$ cat src/rtl/fifo_uart_tx_pkg.sv
// Shared definitions for the FIFO-fed UART transmitter: data width, bit counter width and FSM states.
package fifo_uart_tx_pkg;

    localparam int unsigned UART_DATA_W = 8;
    localparam int unsigned BIT_CNT_W   = 3;

    typedef enum logic [2:0] {
        ST_IDLE  = 3'd0,
        ST_REQ   = 3'd1,
        ST_LOAD  = 3'd2,
        ST_START = 3'd3,
        ST_DATA  = 3'd4,
        ST_STOP  = 3'd5
    } state_t;

endpackage

$ cat src/rtl/fifo_uart_tx_baud_tick_gen.sv
// Bit-period counter: counts 0..CLKS_PER_BIT-1, pulses tick on the last count and pre_tick_c one count earlier.
module baud_tick_gen #(
    parameter int unsigned CLKS_PER_BIT = 16
) (
    input  logic clk,
    input  logic rst,
    input  logic clr,
    output logic tick,
    output logic pre_tick_c
);

    localparam int unsigned CNT_W = $clog2(CLKS_PER_BIT);

    logic [CNT_W-1:0] r_cnt;

    assign tick       = (r_cnt == CNT_W'(CLKS_PER_BIT - 1));
    assign pre_tick_c = (r_cnt == CNT_W'(CLKS_PER_BIT - 2));

    always_ff @(posedge clk) begin
        if (rst || clr || tick) begin
            r_cnt <= '0;
        end else begin
            r_cnt <= r_cnt + CNT_W'(1);
        end
    end

endmodule

$ cat src/rtl/fifo_uart_tx.sv
// Pops bytes from the upstream FIFO and serialises each as a UART 8N1/8N2 frame, LSB first.
module fifo_uart_tx
    import fifo_uart_tx_pkg::*;
#(
    parameter int unsigned CLKS_PER_BIT = 16,
    parameter int unsigned STOP_BITS    = 1
) (
    input  logic                   clk,
    input  logic                   rst,
    input  logic                   enable,
    input  logic                   fifo_ready,
    input  logic [UART_DATA_W-1:0] fifo_data,
    output logic                   fifo_rd,
    output logic                   tx,
    output logic                   busy,
    output logic                   byte_done
);

    localparam logic [BIT_CNT_W-1:0] LAST_DATA = BIT_CNT_W'(UART_DATA_W - 1);
    localparam logic [BIT_CNT_W-1:0] LAST_STOP = BIT_CNT_W'(STOP_BITS - 1);

    state_t                 r_state;
    logic [UART_DATA_W-1:0] r_shift;
    logic [BIT_CNT_W-1:0]   r_bit_cnt;
    logic                   w_tick;
    logic                   w_pre_tick;
    logic                   w_clr;

    baud_tick_gen #(
        .CLKS_PER_BIT (CLKS_PER_BIT)
    ) u_baud (
        .clk        (clk),
        .rst        (rst),
        .clr        (w_clr),
        .tick       (w_tick),
        .pre_tick_c (w_pre_tick)
    );

    // Restart the bit period whenever the FSM is about to change state.
    always_comb begin
        w_clr = 1'b0;
        case (r_state)
            ST_IDLE:          w_clr = enable & fifo_ready;
            ST_REQ, ST_LOAD:  w_clr = 1'b1;
            ST_START:         w_clr = w_tick;
            ST_DATA:          w_clr = w_tick && (r_bit_cnt == LAST_DATA);
            ST_STOP:          w_clr = w_tick && (r_bit_cnt == LAST_STOP);
            default:          w_clr = 1'b1;
        endcase
    end

    // Outputs are loaded with the value belonging to the cycle that follows each edge.
    always_ff @(posedge clk) begin
        if (rst) begin
            r_state   <= ST_IDLE;
            r_shift   <= '0;
            r_bit_cnt <= '0;
            fifo_rd   <= 1'b0;
            tx        <= 1'b1;
            busy      <= 1'b0;
            byte_done <= 1'b0;
        end else begin
            fifo_rd   <= 1'b0;
            byte_done <= 1'b0;
            case (r_state)
                ST_IDLE: begin
                    if (enable && fifo_ready) begin
                        r_state <= ST_REQ;
                        fifo_rd <= 1'b1;
                        busy    <= 1'b1;
                    end
                end
                ST_REQ: begin
                    r_state   <= ST_LOAD;
                    r_bit_cnt <= '0;
                end
                ST_LOAD: begin
                    r_state <= ST_START;
                    r_shift <= fifo_data;
                    tx      <= 1'b0;
                end
                ST_START: begin
                    if (w_tick) begin
                        r_state <= ST_DATA;
                        tx      <= r_shift[0];
                    end
                end
                ST_DATA: begin
                    if (w_tick) begin
                        r_shift   <= r_shift >> 1;
                        r_bit_cnt <= r_bit_cnt + BIT_CNT_W'(1);
                        if (r_bit_cnt == LAST_DATA) begin
                            r_state <= ST_STOP;
                            tx      <= 1'b1;
                        end else begin
                            tx      <= r_shift[1];
                        end
                    end
                end
                ST_STOP: begin
                    if (w_pre_tick && (r_bit_cnt == LAST_STOP)) begin
                        byte_done <= 1'b1;
                    end
                    if (w_tick) begin
                        if (r_bit_cnt == LAST_STOP) begin
                            r_state   <= ST_IDLE;
                            r_bit_cnt <= '0;
                            busy      <= 1'b0;
                        end else begin
                            r_bit_cnt <= r_bit_cnt + BIT_CNT_W'(1);
                        end
                    end
                end
                default: begin
                    r_state <= ST_IDLE;
                    tx      <= 1'b1;
                    busy    <= 1'b0;
                end
            endcase
        end
    end

endmodule

$ cat config.mk
export PLATFORM = ihp-sg13g2
export DESIGN_NAME = fifo_uart_tx
export DESIGN_NICKNAME = d
export VERILOG_FILES = /design/src/rtl/fifo_uart_tx_pkg.sv /design/src/rtl/fifo_uart_tx_baud_tick_gen.sv /design/src/rtl/fifo_uart_tx.sv
export SDC_FILE = /design/constraint.sdc
export NUM_CORES = 1
export LEC_CHECK = 0
export BUFFER_PORTS_ARGS = -buffer_cell sg13g2_buf_2
export CORE_MARGIN = 25
export CORE_UTILIZATION = 45
export DETAILED_ROUTE_END_ITERATION = 10
export PLACE_DENSITY = 0.68
export SETUP_SLACK_MARGIN = 0.05
export SYNTH_ARGS = -nofsm -noshare
export SYNTH_HDL_FRONTEND = slang
export SYNTH_SLANG_ARGS = --single-unit
$ cat constraint.sdc
create_clock -name clk -period 1.8 [get_ports clk]
set_input_delay 0 -clock clk [delete_from_list [all_inputs] [get_ports clk]]
set_output_delay 0 -clock clk [all_outputs]
set_load 0.03 [all_outputs]
==> results of run 1 <==
[layout make-up]
cell class | count | area (µm²)
fill | 314 | 2490
multi-input combinational | 103 | 1250
sequential | 22 | 1080
timing repair buffer | 31 | 279
tie | 22 | 160
clock buffer | 5 | 72.6
inverter | 7 | 43.5
clock inverter | 2 | 10.9
[flip-flops by register name (all words and copies together) (netlist names)]
name and count:
busy 1, byte_done 1, fifo_rd 1, r_bit_cnt 3
r_shift 8, r_state 3, tx 1, u_baud.r_cnt 4
[placed cells by master, fill, tap and decap left out]
master          n
dfrbpq_1       22
tiehi          22
nor3_2         15
buf_2          15
buf_1          13
nor3_1         10
a21oi_2         9
inv_1           8
o21ai_1         8
mux2_2          7
a21oi_1         7
nor2_1          7
nand4_1         6
buf_4           5
nand3_1         4
a22oi_1         4
nand3b_1        3
nor4_1          3
nand2_1         3
dlygate4sd3_1   3
and4_1          2
nor2b_2         2
and2_1          2
a221oi_1        2
xor2_1          2
inv_4           1
a21o_2          1
nand2b_2        1
nand2b_1        1
and3_1          1
or2_1           1
a21o_1          1
xnor2_1         1
[routing by layer]
layer   global-route usage  up-vias  wire [µm]
Metal5                   0        -          0
Metal4                   0        0        151
Metal3              0.0638       31       1910
Metal2              0.0983      493       2210
Metal1                   -      613          -
[tightest hold or removal path, stage by stage]
cell and delay (ps):
buf_2 50, mux2_2 100, nor3_2 30, nor3_2 60
[synth_stat cells, drive strengths merged (3+ instances only)]
cell type	instances
nand2	3
nor4	3
nor3	25
a21oi	16
a22oi	4
dfrbpq	22
nand3	4
nand3b	3
inv	7
buf	12
o21ai	8
nor2	7
nand4	6
mux2	7
[stage by stage]
step                      cell area (µm²)  utilization
after CTS                            2890        0.538
after floorplan                      2720            -
after global placement               2760        0.513
after global routing                 2890        0.538
after detailed placement             2760        0.513
final                                2890        0.538
[power by group through the flow]
stage / clock (µW) / sequential, µW / combinational, µW
after floorplan: 0 / 729 / 124
after global placement: 0 / 732 / 141
after detailed placement: 0 / 733 / 142
after CTS: 226 / 725 / 147
after global routing: 244 / 728 / 163
final: 214 / 725 / 147
[repair_timing]
| action | 4_1_cts | 5_1_grt |
|---|---|---|
| hold endpoints to repair | 4 | 0 |
| setup buffers | 0 | 0 |
| hold buffers | 3 | 0 |
| resized for setup | 0 | 0 |
[logic make-up after synthesis]
group                  synth area share
buffers and inverters            0.0918
flip-flops                        0.420
AND/OR/NAND/NOR                   0.272
XOR/XNOR                         0.0170
other                           0.00283
AO/OA/AOI/OAI                     0.143
multiplexers                     0.0544
[how the worst max path moves through the flow]
stage / from / endpoint / slack (ps)
floorplan: u_baud.r_cnt[1] / r_shift[0] / 880
global placement: u_baud.r_cnt[1] / r_shift[4] / 660
global route: u_baud.r_cnt[1] / r_shift[2] / 550
finish: u_baud.r_cnt[1] / r_shift[6] / 620
detailed placement: u_baud.r_cnt[0] / r_shift[3] / 640
CTS: u_baud.r_cnt[0] / r_shift[3] / 620
==> metrics.md, run 1 <==
| Metric | Value |
|---|---|
| Logic depth of the worst path, buffers included | 5 |
| Cell Chain, Critical Path | and4_1 > buf_1 > a21o_2 > a21oi_2 > nor3_2 |
| Final estimated routing congestion in global placement | 0.492 |
| # Taps | 0 |
| Post-synthesis instance area | 0.00257 mm² |
| Pins over their fanout limit | 0 |
| Slowest Stage Delay on Critical Path | 250 ps |
| Number of warnings printed during yosys synthesis | 1 |
| Number of antenna violations at the first check in global routing | 0 |
| Max-slew violation total from the final report | 0 |
| Worst min-delay path startpoint | fifo_data[4] |
| Endpoint kind of the worst setup timing path | flip-flop |
| Post-synth top flop | dfrbpq_1 |
| Final critical-path share of the clock period | 0.655 |
| Level count of the clock H-tree | 2 |
| Full die area | 0.0158 mm² |
| Via count of the routed design | 1137 |
| Most area-consuming cells after synthesis | dfrbpq_1 (42%), nor3_2 (9.5%), mux2_2 (5.4%) |
| Arrival time of the worst setup path | 1240 ps |
| Outcome | completed |
| Leakage | 0.165 µW |
| Fin Hold WS | 107 ps |
| Wire length after detailed routing | 4280 µm |
| P_int | 870 µW |
| Endpoint of the worst-slack reg-to-reg timing path | r_shift[6] |
| Fin crit period | 1180 ps |
| Top achievable clock speed | 848 MHz |
| Routed wire length per instance | 22.3 µm |
| Proportion of power drawn by combinational gates | 0.135 |
| N_diodes | 0 |
| Category of the critical setup timing path | flip-flop to flip-flop |
| Buffers from clock root to sink, at most | 2 |
| Startpoint class of the critical path | flip-flop |
| Total placed cells including tap cells | 182 |
| Slew at the pin closest to its max-slew limit | 270 ps |
| Register-to-Register Setup Slack | 620 ps |
| Kind of cell with the highest combined delay on the critical path | simple AND/OR/NAND/NOR gates |
| # rows | 19 |
| Reg2Reg Depth | 5 |
| Classification of the worst-slack hold path | input pin to flip-flop |
| Number of ports placed on the die boundary | 16 |
| Total GRT Usage | 0.0396 |
| Switching power share of the total | 0.199 |
| Total power consumption of the routed design | 1090 µW |
| Final worst setup slack | 621 ps |
| Synthesized area divided by synthesized cell count | 17.6 µm² |
| Die Span Y | 126 µm |
| WHS Endpoint | r_shift[4] |
| Growth of design area from synthesis to finish | 12.6% |
| DRC violations left | 0 |
| Total iterations of the first detailed-routing run | 4 |
| Worst clock skew | 4.32 ps |
| Maximum vdd ir drop | 2.58 mV |
| Reported max-cap violation count | 0 |
| Global-route wire length before repair | 7030 µm |
| Worst reg2reg startpoint | u_baud.r_cnt[1] |
| Reg power frac | 0.668 |
| Remaining Overflow, GRT | 0 |
| WHS Path Cells | 4 |
| Reported net switching power | 216 µW |
| Num CTS Buffers | 5 |
| Via count of the first global-routing pass | 1181 |
| Area share of the largest cell type after synthesis | 0.420 |
| Estimated wirelength of the detail-placed design | 3320 µm |
| Number of buffer and inverter instances along the worst setup path | 1 |
| Filler-free cell count of the finished design | 192 |
| Yosys top cell by area | dfrbpq_1 |
| Final net count | 204 |
| Maximum number of pins on one net before global-route repair | 9 |
| Worst slack at placement | 639 ps |
| Core region area | 0.00538 mm² |
| Relative contribution of the clock network to total power | 0.197 |
| Setup tns final | 0 ps |
| Effective utilization at floorplan | 0.478 |
| CP Data Required Time | 1860 ps |
| Library cell contributing the largest single delay on the critical path | dfrbpq_1 |
| Cell variety after synth | 33 |
| Clock latency on the worst-skew pair | 190 ps |
| PwrDens | 376 mW/mm² |
| Worst rel slew slack | 0.892 |
| CTS Sinks | 22 |
| Clock tree from TritonCTS | built |
| Count of buffers from port buffering | 15 |
| Unrepaired setup endpoints after global routing | no |
| Proportion of synthesized chip area in sequential cells | 0.420 |
| Setup violations, final | 0 |
| Post-synthesis register bit count | 22 |
| Hold Vio Cnt, Final | 0 |
| Layout cell share with drive strength beyond 1 | 0.292 |
| Residual antenna-violating net count after detailed routing | 0 |
| X dimension of the die | 126 µm |
| Cell chosen for the clock root | buf_4 |
| Clock slew seen by the registers of the worst setup and hold paths | 50 ps |
| Mean number of vias per cell | 5.92 |
| Initial detailed-routing violation count | 66 |
| Critical-path maximum fanout | 7 |
| Synthesized netlist cell count | 146 |
No activity file was read; power rests on OpenSTA's default activity.
==> run 2: changes to the inputs <==
--- a/config.mk
+++ b/config.mk
@@ -9,7 +9,7 @@
 export CORE_MARGIN = 25
 export CORE_UTILIZATION = 45
 export DETAILED_ROUTE_END_ITERATION = 10
-export PLACE_DENSITY = 0.68
+export PLACE_DENSITY = 0.71
 export SETUP_SLACK_MARGIN = 0.05
 export SYNTH_ARGS = -nofsm -noshare
 export SYNTH_HDL_FRONTEND = slang
==> constraint.sdc (replaced) <==
create_clock -name clk -period 0.95 [get_ports clk]
set_input_delay 0 -clock clk [delete_from_list [all_inputs] [get_ports clk]]
set_output_delay 0 -clock clk [all_outputs]
set_load 0.03 [all_outputs]
==> run 2 against run 1 <==
Effect of this change:
- the run now ends with negative setup slack unresolved
- clock skew is 3.6 ps higher
- first-iteration DRC count is 52% higher
- utilization is 7.6 points higher
- final cell count is 16% higher
- count of clock-buffer cells in the layout is 1 higher
- largest power group unchanged
- maximum frequency is 20% higher
- highest routed layer unchanged
- worst hold slack worse by 36 ps
- worst setup slack worse by 650 ps
==> metrics.md, run 2 (synthesized netlist as in run 1, its figures left out) <==
| Metric | Value |
|---|---|
| Hold Vio Cnt, Final | 0 (unchanged) |
| Level count of the clock H-tree | 2 (unchanged) |
| Worst rel slew slack | 0.930 (+0.0379) |
| Full die area | 0.0158 mm² (unchanged) |
| Leakage | 0.149 µW (-10%) |
| Final net count | 233 (+14%) |
| Setup violations, final | 8 (+8) |
| Num CTS Buffers | 5 (unchanged) |
| Remaining Overflow, GRT | 0 (unchanged) |
| N_diodes | 0 (unchanged) |
| Mean number of vias per cell | 5.93 (+0.10%) |
| # rows | 19 (unchanged) |
| CTS Sinks | 22 (unchanged) |
| Classification of the worst-slack hold path | input pin to flip-flop |
| Outcome | finished, violations left |
| Number of ports placed on the die boundary | 16 (unchanged) |
| Fin crit period | 981 ps (-198 ps) |
| Largest register by flop count | r_shift |
| Top achievable clock speed | 1020 MHz (+20%) |
| Worst min-delay path startpoint | enable |
| Layout cell share with drive strength beyond 1 | 0.414 (+0.123) |
| Violated checks | negative setup slack |
| Slowest Stage Delay on Critical Path | 190 ps (-60 ps) |
| Pins over their fanout limit | 0 (unchanged) |
| Initial detailed-routing violation count | 100 (+52%) |
| Worst slack at placement | -36.3 ps (-675 ps) |
| Top Registers | r_shift x8, u_baud.r_cnt x4 |
| Via count of the first global-routing pass | 1245 (+5.4%) |
| Clock latency on the worst-skew pair | 190 ps (about the same) |
| Total GRT Usage | 0.0433 (+0.00379) |
| Slew at the pin closest to its max-slew limit | 175 ps (-95.1 ps) |
| Total placed cells including tap cells | 192 (+5.5%) |
| Endpoint of the worst-slack reg-to-reg timing path | r_bit_cnt[2] |
| Maximum vdd ir drop | 3.93 mV (+52%) |
| Cell chosen for the clock root | buf_4 |
| Reg2Reg Depth | 6 (+1) |
| Category of the critical setup timing path | flip-flop to flip-flop |
| Final standard cell utilization of the core | 0.613 (+0.0756) |
| Total iterations of the first detailed-routing run | 4 (unchanged) |
| WHS Endpoint | fifo_rd |
| Core region area | 0.00538 mm² (unchanged) |
| CP Data Required Time | 1020 ps (-840 ps) |
| Register-to-Register Setup Slack | -30 ps (-650 ps) |
| Final cell area excluding filler cells | 0.00330 mm² (+14%) |
| X dimension of the die | 126 µm (unchanged) |
| Reported max-cap violation count | 0 (unchanged) |
| Kind of cell with the highest combined delay on the critical path | simple AND/OR/NAND/NOR gates |
| Residual antenna-violating net count after detailed routing | 0 (unchanged) |
| Growth of design area from synthesis to finish | 28.4% |
| # Taps | 0 (unchanged) |
| Endpoint kind of the worst setup timing path | flip-flop |
| Buffers from clock root to sink, at most | 2 (unchanged) |
| Maximum number of pins on one net before global-route repair | 9 (unchanged) |
| Wire length after detailed routing | 5020 µm (+17%) |
| PwrDens | 652 mW/mm² (+74%) |
| Via count of the routed design | 1316 (+16%) |
| Worst reg2reg startpoint | u_baud.r_cnt[2] |
| Most frequent cells in the layout | buf_2 (27), buf_1 (25), tiehi (22), nor3_2 (21), dfrbpq_1 (15) |
| Critical-path maximum fanout | 7 (unchanged) |
| Final estimated routing congestion in global placement | 0.497 (+0.91%) |
| Unrepaired setup endpoints after global routing | yes |
| DRC violations left | 0 (unchanged) |
| Die Span Y | 126 µm (unchanged) |
| Largest register FFs | 8 (unchanged) |
| Seq. cell area | 0.00109 mm² (+1.2%) |
| Most frequent standard cell in the layout excluding fill and tap cells | buf_2 |
| Area occupied by multi-input gates | 0.00131 mm² (+4.8%) |
| Clock tree from TritonCTS | built |
| Clock slew seen by the registers of the worst setup and hold paths | 40 ps (about the same) |
| Global-route wire length before repair | 7650 µm (+8.9%) |
| Number of buffer and inverter instances along the worst setup path | 2 (+1) |
| Count of buffers from port buffering | 15 (unchanged) |
| Library cell contributing the largest single delay on the critical path | dfrbpq_2 |
| Layout fillers | 289 (-8.0%) |
| WHS Path Cells | 4 (unchanged) |
| Final critical-path share of the clock period | 1.03 (+0.377) |
| Final worst setup slack | -30.9 ps (-652 ps) |
| Number of antenna violations at the first check in global routing | 0 (unchanged) |
| Arrival time of the worst setup path | 1050 ps (-190 ps) |
| Estimated wirelength of the detail-placed design | 3470 µm (+4.3%) |
| Filler-free cell count of the finished design | 222 (+16%) |
| Startpoint class of the critical path | flip-flop |
| Max-slew violation total from the final report | 0 (unchanged) |
| Cell Chain, Critical Path | buf_2 > nand4_1 > buf_4 > or2_1 > a221oi_1 > nor2_1 |
| Effective utilization at floorplan | 0.478 (unchanged) |
| Worst clock skew | 7.96 ps (+3.64 ps) |
| Routed wire length per instance | 22.6 µm (+1.5%) |
| Post-Place Cell Area | 0.00289 mm² (+4.7%) |
-- run 2: cell types whose count changed in the layout (fill, tap and decap cells not counted), sizes merged --
| cell | previous run | this run |
|---|---|---|
| dlygate4sd3 | 3 | 1 |
| buf | 33 | 65 |
-- run 2: stage by stage --
stage | power, µW | setup TNS, ps | hold slack (ps)
global route | 2250 | -623 | 78.6
floorplan | 1620 | 0 | 116
CTS | 2120 | 0 | 64.3
detailed placement | 1690 | -325 | 173
finish | 2150 | -118 | 70.7
global placement | 1680 | 0 | 174
-- run 2: power by group --
part / internal, µW / switching (µW)
clock: 212 / 209
combinational: 157 / 197
sequential: 1340 / 38.2
-- run 2: worst max path at each step --
stage	slack (ps)	startpoint	endpoint	depth (start not counted)
after floorplan	50	u_baud.r_cnt[0]	r_shift[0]	6
after global placement	3	r_state[2]	u_baud.r_cnt[2]	5
after detailed placement	-40	r_state[2]	r_shift[3]	4
after CTS	20	u_baud.r_cnt[3]	r_shift[1]	4
after global routing	-70	u_baud.r_cnt[2]	r_bit_cnt[2]	6
final	-30	u_baud.r_cnt[2]	r_bit_cnt[2]	6
-- run 2: worst min-delay path, stage by stage --
cell,delay (ps)
buf_2,60
nand3b_1,60
buf_1,80
nor4_1,30
-- run 2: repair_timing --
item	in CTS	in global routing
resized for setup	11	15
hold buffers	1	0
pin swaps	22	18
endpoints found under the setup margin	17	20
setup buffers	10	12
endpoints found under the hold margin	2	0
-- run 2: layout make-up --
cell class | count | area share
clock buffers | 6 | 0.0242
clock inverters | 2 | 0.00330
inverters | 7 | 0.0132
repair buffers | 60 | 0.184
tie cells | 22 | 0.0484
multi-input cells | 103 | 0.397
flip-flops and latches | 22 | 0.331
-- run 2: routing by layer --
layer | share of wire | global-route usage | vias up | wire [µm]
Metal1 | - | - | 681 | -
Metal2 | 0.55 | 0.113 | 586 | 2770
Metal3 | 0.41 | 0.0654 | 49 | 2050
Metal4 | 0.040 | 0.000883 | 0 | 202
Metal5 | 0 | 0 | - | 0
==> run 3: changes to the inputs <==
--- a/config.mk
+++ b/config.mk
@@ -5,11 +5,12 @@
 export SDC_FILE = /design/constraint.sdc
 export NUM_CORES = 1
 export LEC_CHECK = 0
+export ABC_AREA = 1
 export BUFFER_PORTS_ARGS = -buffer_cell sg13g2_buf_2
 export CORE_MARGIN = 25
 export CORE_UTILIZATION = 45
 export DETAILED_ROUTE_END_ITERATION = 10
-export PLACE_DENSITY = 0.71
+export PLACE_DENSITY = 0.72
 export SETUP_SLACK_MARGIN = 0.05
 export SYNTH_ARGS = -nofsm -noshare
 export SYNTH_HDL_FRONTEND = slang
==> run 3 against run 2 <==
Effect of this change:
- the run still ends with negative setup slack unresolved
- cell area up 2.6%
- non-clock buffer count is 13 higher
- synthesized cell count rose by 9.6%
- count of clock-buffer cells in the layout decreased by 1
- combinational power increased to 4.5 times the previous value
- worst setup slack worse by 49 ps
- worst hold slack worse by 46 ps
- synthesized area decreased by 13%
- clock power about the same
- via count increased by 4.5%
==> metrics.md, run 3 <==
| Metric | Value |
|---|---|
| Routed wire length per instance | 21.3 µm (-5.7%) |
| Setup violations, final | 20 (+12) |
| Reg2Reg Depth | 8 (+2) |
| Commonest cells in the synthesized netlist | nand2_1 (30), nor2_1 (24), dfrbpq_1 (22) |
| Via count of the first global-routing pass | 1313 (+5.5%) |
| Growth of design area from synthesis to finish | 52.3% |
| Startpoint class of the critical path | flip-flop |
| Global-route wire length before repair | 7930 µm (+3.6%) |
| Layout fillers | 217 (-25%) |
| Most area-consuming cells after synthesis | dfrbpq_1 (48%), nand2_1 (9.8%), nor2_1 (7.8%) |
| Number of antenna violations at the first check in global routing | 0 (unchanged) |
| # Taps | 0 (unchanged) |
| Compound-cell area share of the yosys netlist | 0.102 (-0.0406) |
| Classification of the worst-slack hold path | input pin to flip-flop |
| Layout cell share with drive strength beyond 1 | 0.390 (-0.0245) |
| Total GRT Usage | 0.0498 (+0.00646) |
| Proportion of synthesized chip area in sequential cells | 0.485 (+0.0654) |
| Post-synth top flop | dfrbpq_1 |
| Fin crit period | 1030 ps (+48.9 ps) |
| Post-synthesis instance area | 0.00222 mm² (-13%) |
| Die Span Y | 120 µm (-4.2%) |
| Reported max-cap violation count | 0 (unchanged) |
| Kind of cell with the highest combined delay on the critical path | simple AND/OR/NAND/NOR gates |
| Critical-path maximum fanout | 5 (-2) |
| Count of buffers from port buffering | 15 (unchanged) |
| CTS Sinks | 22 (unchanged) |
| CP Data Required Time | 1030 ps (about the same) |
| Register-to-Register Setup Slack | -80 ps (-50 ps) |
| Largest register FFs | 8 (unchanged) |
| Num CTS Buffers | 5 (unchanged) |
| Final critical-path share of the clock period | 1.08 (+0.0514) |
| Clock tree from TritonCTS | built |
| Estimated wirelength of the detail-placed design | 3500 µm (+0.89%) |
| Buffers from clock root to sink, at most | 2 (unchanged) |
| Synthesized area divided by synthesized cell count | 13.9 µm² (-21%) |
| Outcome | finished, violations left |
| DRT Metal2 WL | 3230 µm (+17%) |
| Largest register by flop count | r_shift |
| Post-synthesis share of cell area spent on and, or, nand and nor gates | 0.343 (+0.0710) |
| Via count of the routed design | 1375 (+4.5%) |
| Fin Hold WS | 24.5 ps (-46.1 ps) |
| Maximum vdd ir drop | 8.24 mV (+110%) |
| WHS Path Cells | 3 (-1) |
| Post-synthesis register bit count | 22 (unchanged) |
| Worst clock skew | 9.34 ps (+1.38 ps) |
| Worst min-delay path startpoint | fifo_data[7] |
| Most frequent cells in the layout | buf_1 (36), buf_2 (24), tiehi (22), nand2_1 (19), nand2_2 (16) |
| Final net count | 271 (+16%) |
| Clock slew seen by the registers of the worst setup and hold paths | 50 ps (about the same) |
| Cell variety after synth | 24 (-27%) |
| Effective utilization at floorplan | 0.469 (-0.00838) |
| N_diodes | 0 (unchanged) |
| Violated checks | negative setup slack |
| WHS Endpoint | r_shift[7] |
| Most numerous cell in the Yosys netlist | nand2_1 |
| Worst reg2reg startpoint | r_state[1] |
| Most frequent standard cell in the layout excluding fill and tap cells | buf_1 |
| Top Registers | r_shift x8, u_baud.r_cnt x4 |
| Cell chosen for the clock root | buf_4 |
| Wire length after detailed routing | 5530 µm (+10%) |
| Library cell contributing the largest single delay on the critical path | dfrbpq_2 |
| Number of ports placed on the die boundary | 16 (unchanged) |
| Number of warnings printed during yosys synthesis | 1 (unchanged) |
| Cell Chain, Critical Path | buf_2 > nand3_1 > nand2_2 > buf_1 > buf_1 > a21oi_1 > nand2b_1 > nand3_1 |
| Maximum number of pins on one net before global-route repair | 9 (unchanged) |
| Pins over their fanout limit | 0 (unchanged) |
| Leakage | 0.110 µW (-26%) |
| Slew at the pin closest to its max-slew limit | 162 ps (-12.4 ps) |
| Area share of xor/xnor cells in the synthesized design | 0.0131 (-0.00389) |
| PwrDens | 1100 mW/mm² (+68%) |
| DRC violations left | 0 (unchanged) |
| Yosys top cell by area | dfrbpq_1 |
| X dimension of the die | 120 µm (-4.2%) |
| Synthesized netlist cell count | 160 (+9.6%) |
| Combinational family with the most area after synthesis | simple AND/OR/NAND/NOR gates |
| Initial detailed-routing violation count | 110 (+10%) |
| Endpoint kind of the worst setup timing path | flip-flop |
| Clock latency on the worst-skew pair | 200 ps (about the same) |
| Number of buffer and inverter instances along the worst setup path | 3 (+1) |
| Mean number of vias per cell | 5.31 (-10%) |
| Max-slew violation total from the final report | 0 (unchanged) |
| Hold Vio Cnt, Final | 0 (unchanged) |
| Final estimated routing congestion in global placement | 0.491 (-1.2%) |
| Post-Place Cell Area | 0.00270 mm² (-6.5%) |
| Area share of the largest cell type after synthesis | 0.485 (+0.0654) |
| Arrival time of the worst setup path | 1110 ps (+60 ps) |
| Full die area | 0.0145 mm² (-8.2%) |
| Worst slack at placement | -114 ps (-77.9 ps) |
| # rows | 18 (-1) |
| Level count of the clock H-tree | 2 (unchanged) |
| Total iterations of the first detailed-routing run | 4 (unchanged) |
| Top achievable clock speed | 971 MHz (-4.7%) |
| Core region area | 0.00474 mm² (-12%) |
| Residual antenna-violating net count after detailed routing | 0 (unchanged) |
| Highest metal layer with signal wires | Metal4 |
| Setup tns final | -810 ps (-691 ps) |
| Worst rel slew slack | 0.935 (+0.00495) |
| Remaining Overflow, GRT | 0 (unchanged) |
| Proportion of synthesized area in mux cells | 0 (-0.0544) |
| Endpoint of the worst-slack reg-to-reg timing path | tx |
| Unrepaired setup endpoints after global routing | yes |
| Final cell area excluding filler cells | 0.00339 mm² (+2.6%) |
| Detail Route Metal3 WL | 1900 µm (-7.0%) |
| Metal4 routed wirelength | 393 µm (+95%) |
| Slowest Stage Delay on Critical Path | 240 ps (+50 ps) |
| Category of the critical setup timing path | flip-flop to flip-flop |
| Final worst setup slack | -79.7 ps (-48.9 ps) |
run 3: changes by cell type in the layout (fill, tap and decap cells not counted), moves of 7 or more:
cell and delta:
nor3_2 -20, mux2_2 -7, nand2_2 +16, buf_1 +11
nand2_1 +16, nor2_2 +14
run 3: worst max-delay path by stage:
| stage | start | to | slack, ps | cells past startpoint |
|---|---|---|---|---|
| 5_1_grt | r_state[1] | busy | -140 | 10 |
| 3_3_place_gp | r_state[1] | r_state[1] | -40 | 9 |
| 4_1_cts | r_state[2] | u_baud.r_cnt[3] | -5 | 9 |
| 2_1_floorplan | r_state[1] | r_shift[4] | 60 | 9 |
| 3_5_place_dp | r_state[1] | r_state[1] | -110 | 9 |
| 6_report | r_state[1] | tx | -80 | 8 |
run 3: power by group:
group          internal (µW)  total, µW  switching, µW
Sequential              1550       1670            120
Clock                    201        422            221
Combinational            790       1610            821
Total                   2550       3710           1160
run 3: cells by family after synthesis:
group	count (synthesis)
AOI/OAI and AO/OA	24
xor gates and xnor gates	2
buffers and inverters	19
DFF	22
other	1
and+or+nand+nor	92
run 3: timing repair:
action	4_1_cts	5_1_grt
endpoints found under the setup margin	20	20
endpoints found under the hold margin	3	0
resized for setup	32	44
hold buffers	3	0
setup buffers	20	11
pin swaps	16	17
run 3: routing by layer:
| layer | global-route usage | up-vias |
|---|---|---|
| Metal4 | 0.00198 | 0 |
| Metal1 | - | 709 |
| Metal2 | 0.138 | 599 |
| Metal5 | 0 | - |
| Metal3 | 0.0679 | 67 |
run 3: stage by stage:
step / std cells / power (µW) / util
CTS: 249 / 3350 / 0.656
floorplan: 181 / 2330 / -
finish: 259 / 3710 / 0.715
detailed placement: 220 / 2660 / 0.570
global placement: 220 / 2610 / 0.570
global route: 259 / 3890 / 0.715
run 3: cell type report:
cell class / instances / area, µm² / area share
Tie cell: 22 / 160 / 0.0472
Inverter: 17 / 123 / 0.0364
Clock buffer: 5 / 72.6 / 0.0214
Timing Repair Buffer: 73 / 755 / 0.223
Multi-Input combinational cell: 118 / 1170 / 0.346
Clock inverter: 2 / 10.9 / 0.00322
Sequential cell: 22 / 1090 / 0.323
run 3: worst register-to-register path: stages, from the launching register on:
cell      delay (ps)
dfrbpq_2         240
buf_2            100
nand3_1          110
nand2_2           80
buf_1             90
buf_1             80
a21oi_1           80
nand2b_1         100
nand3_1           40
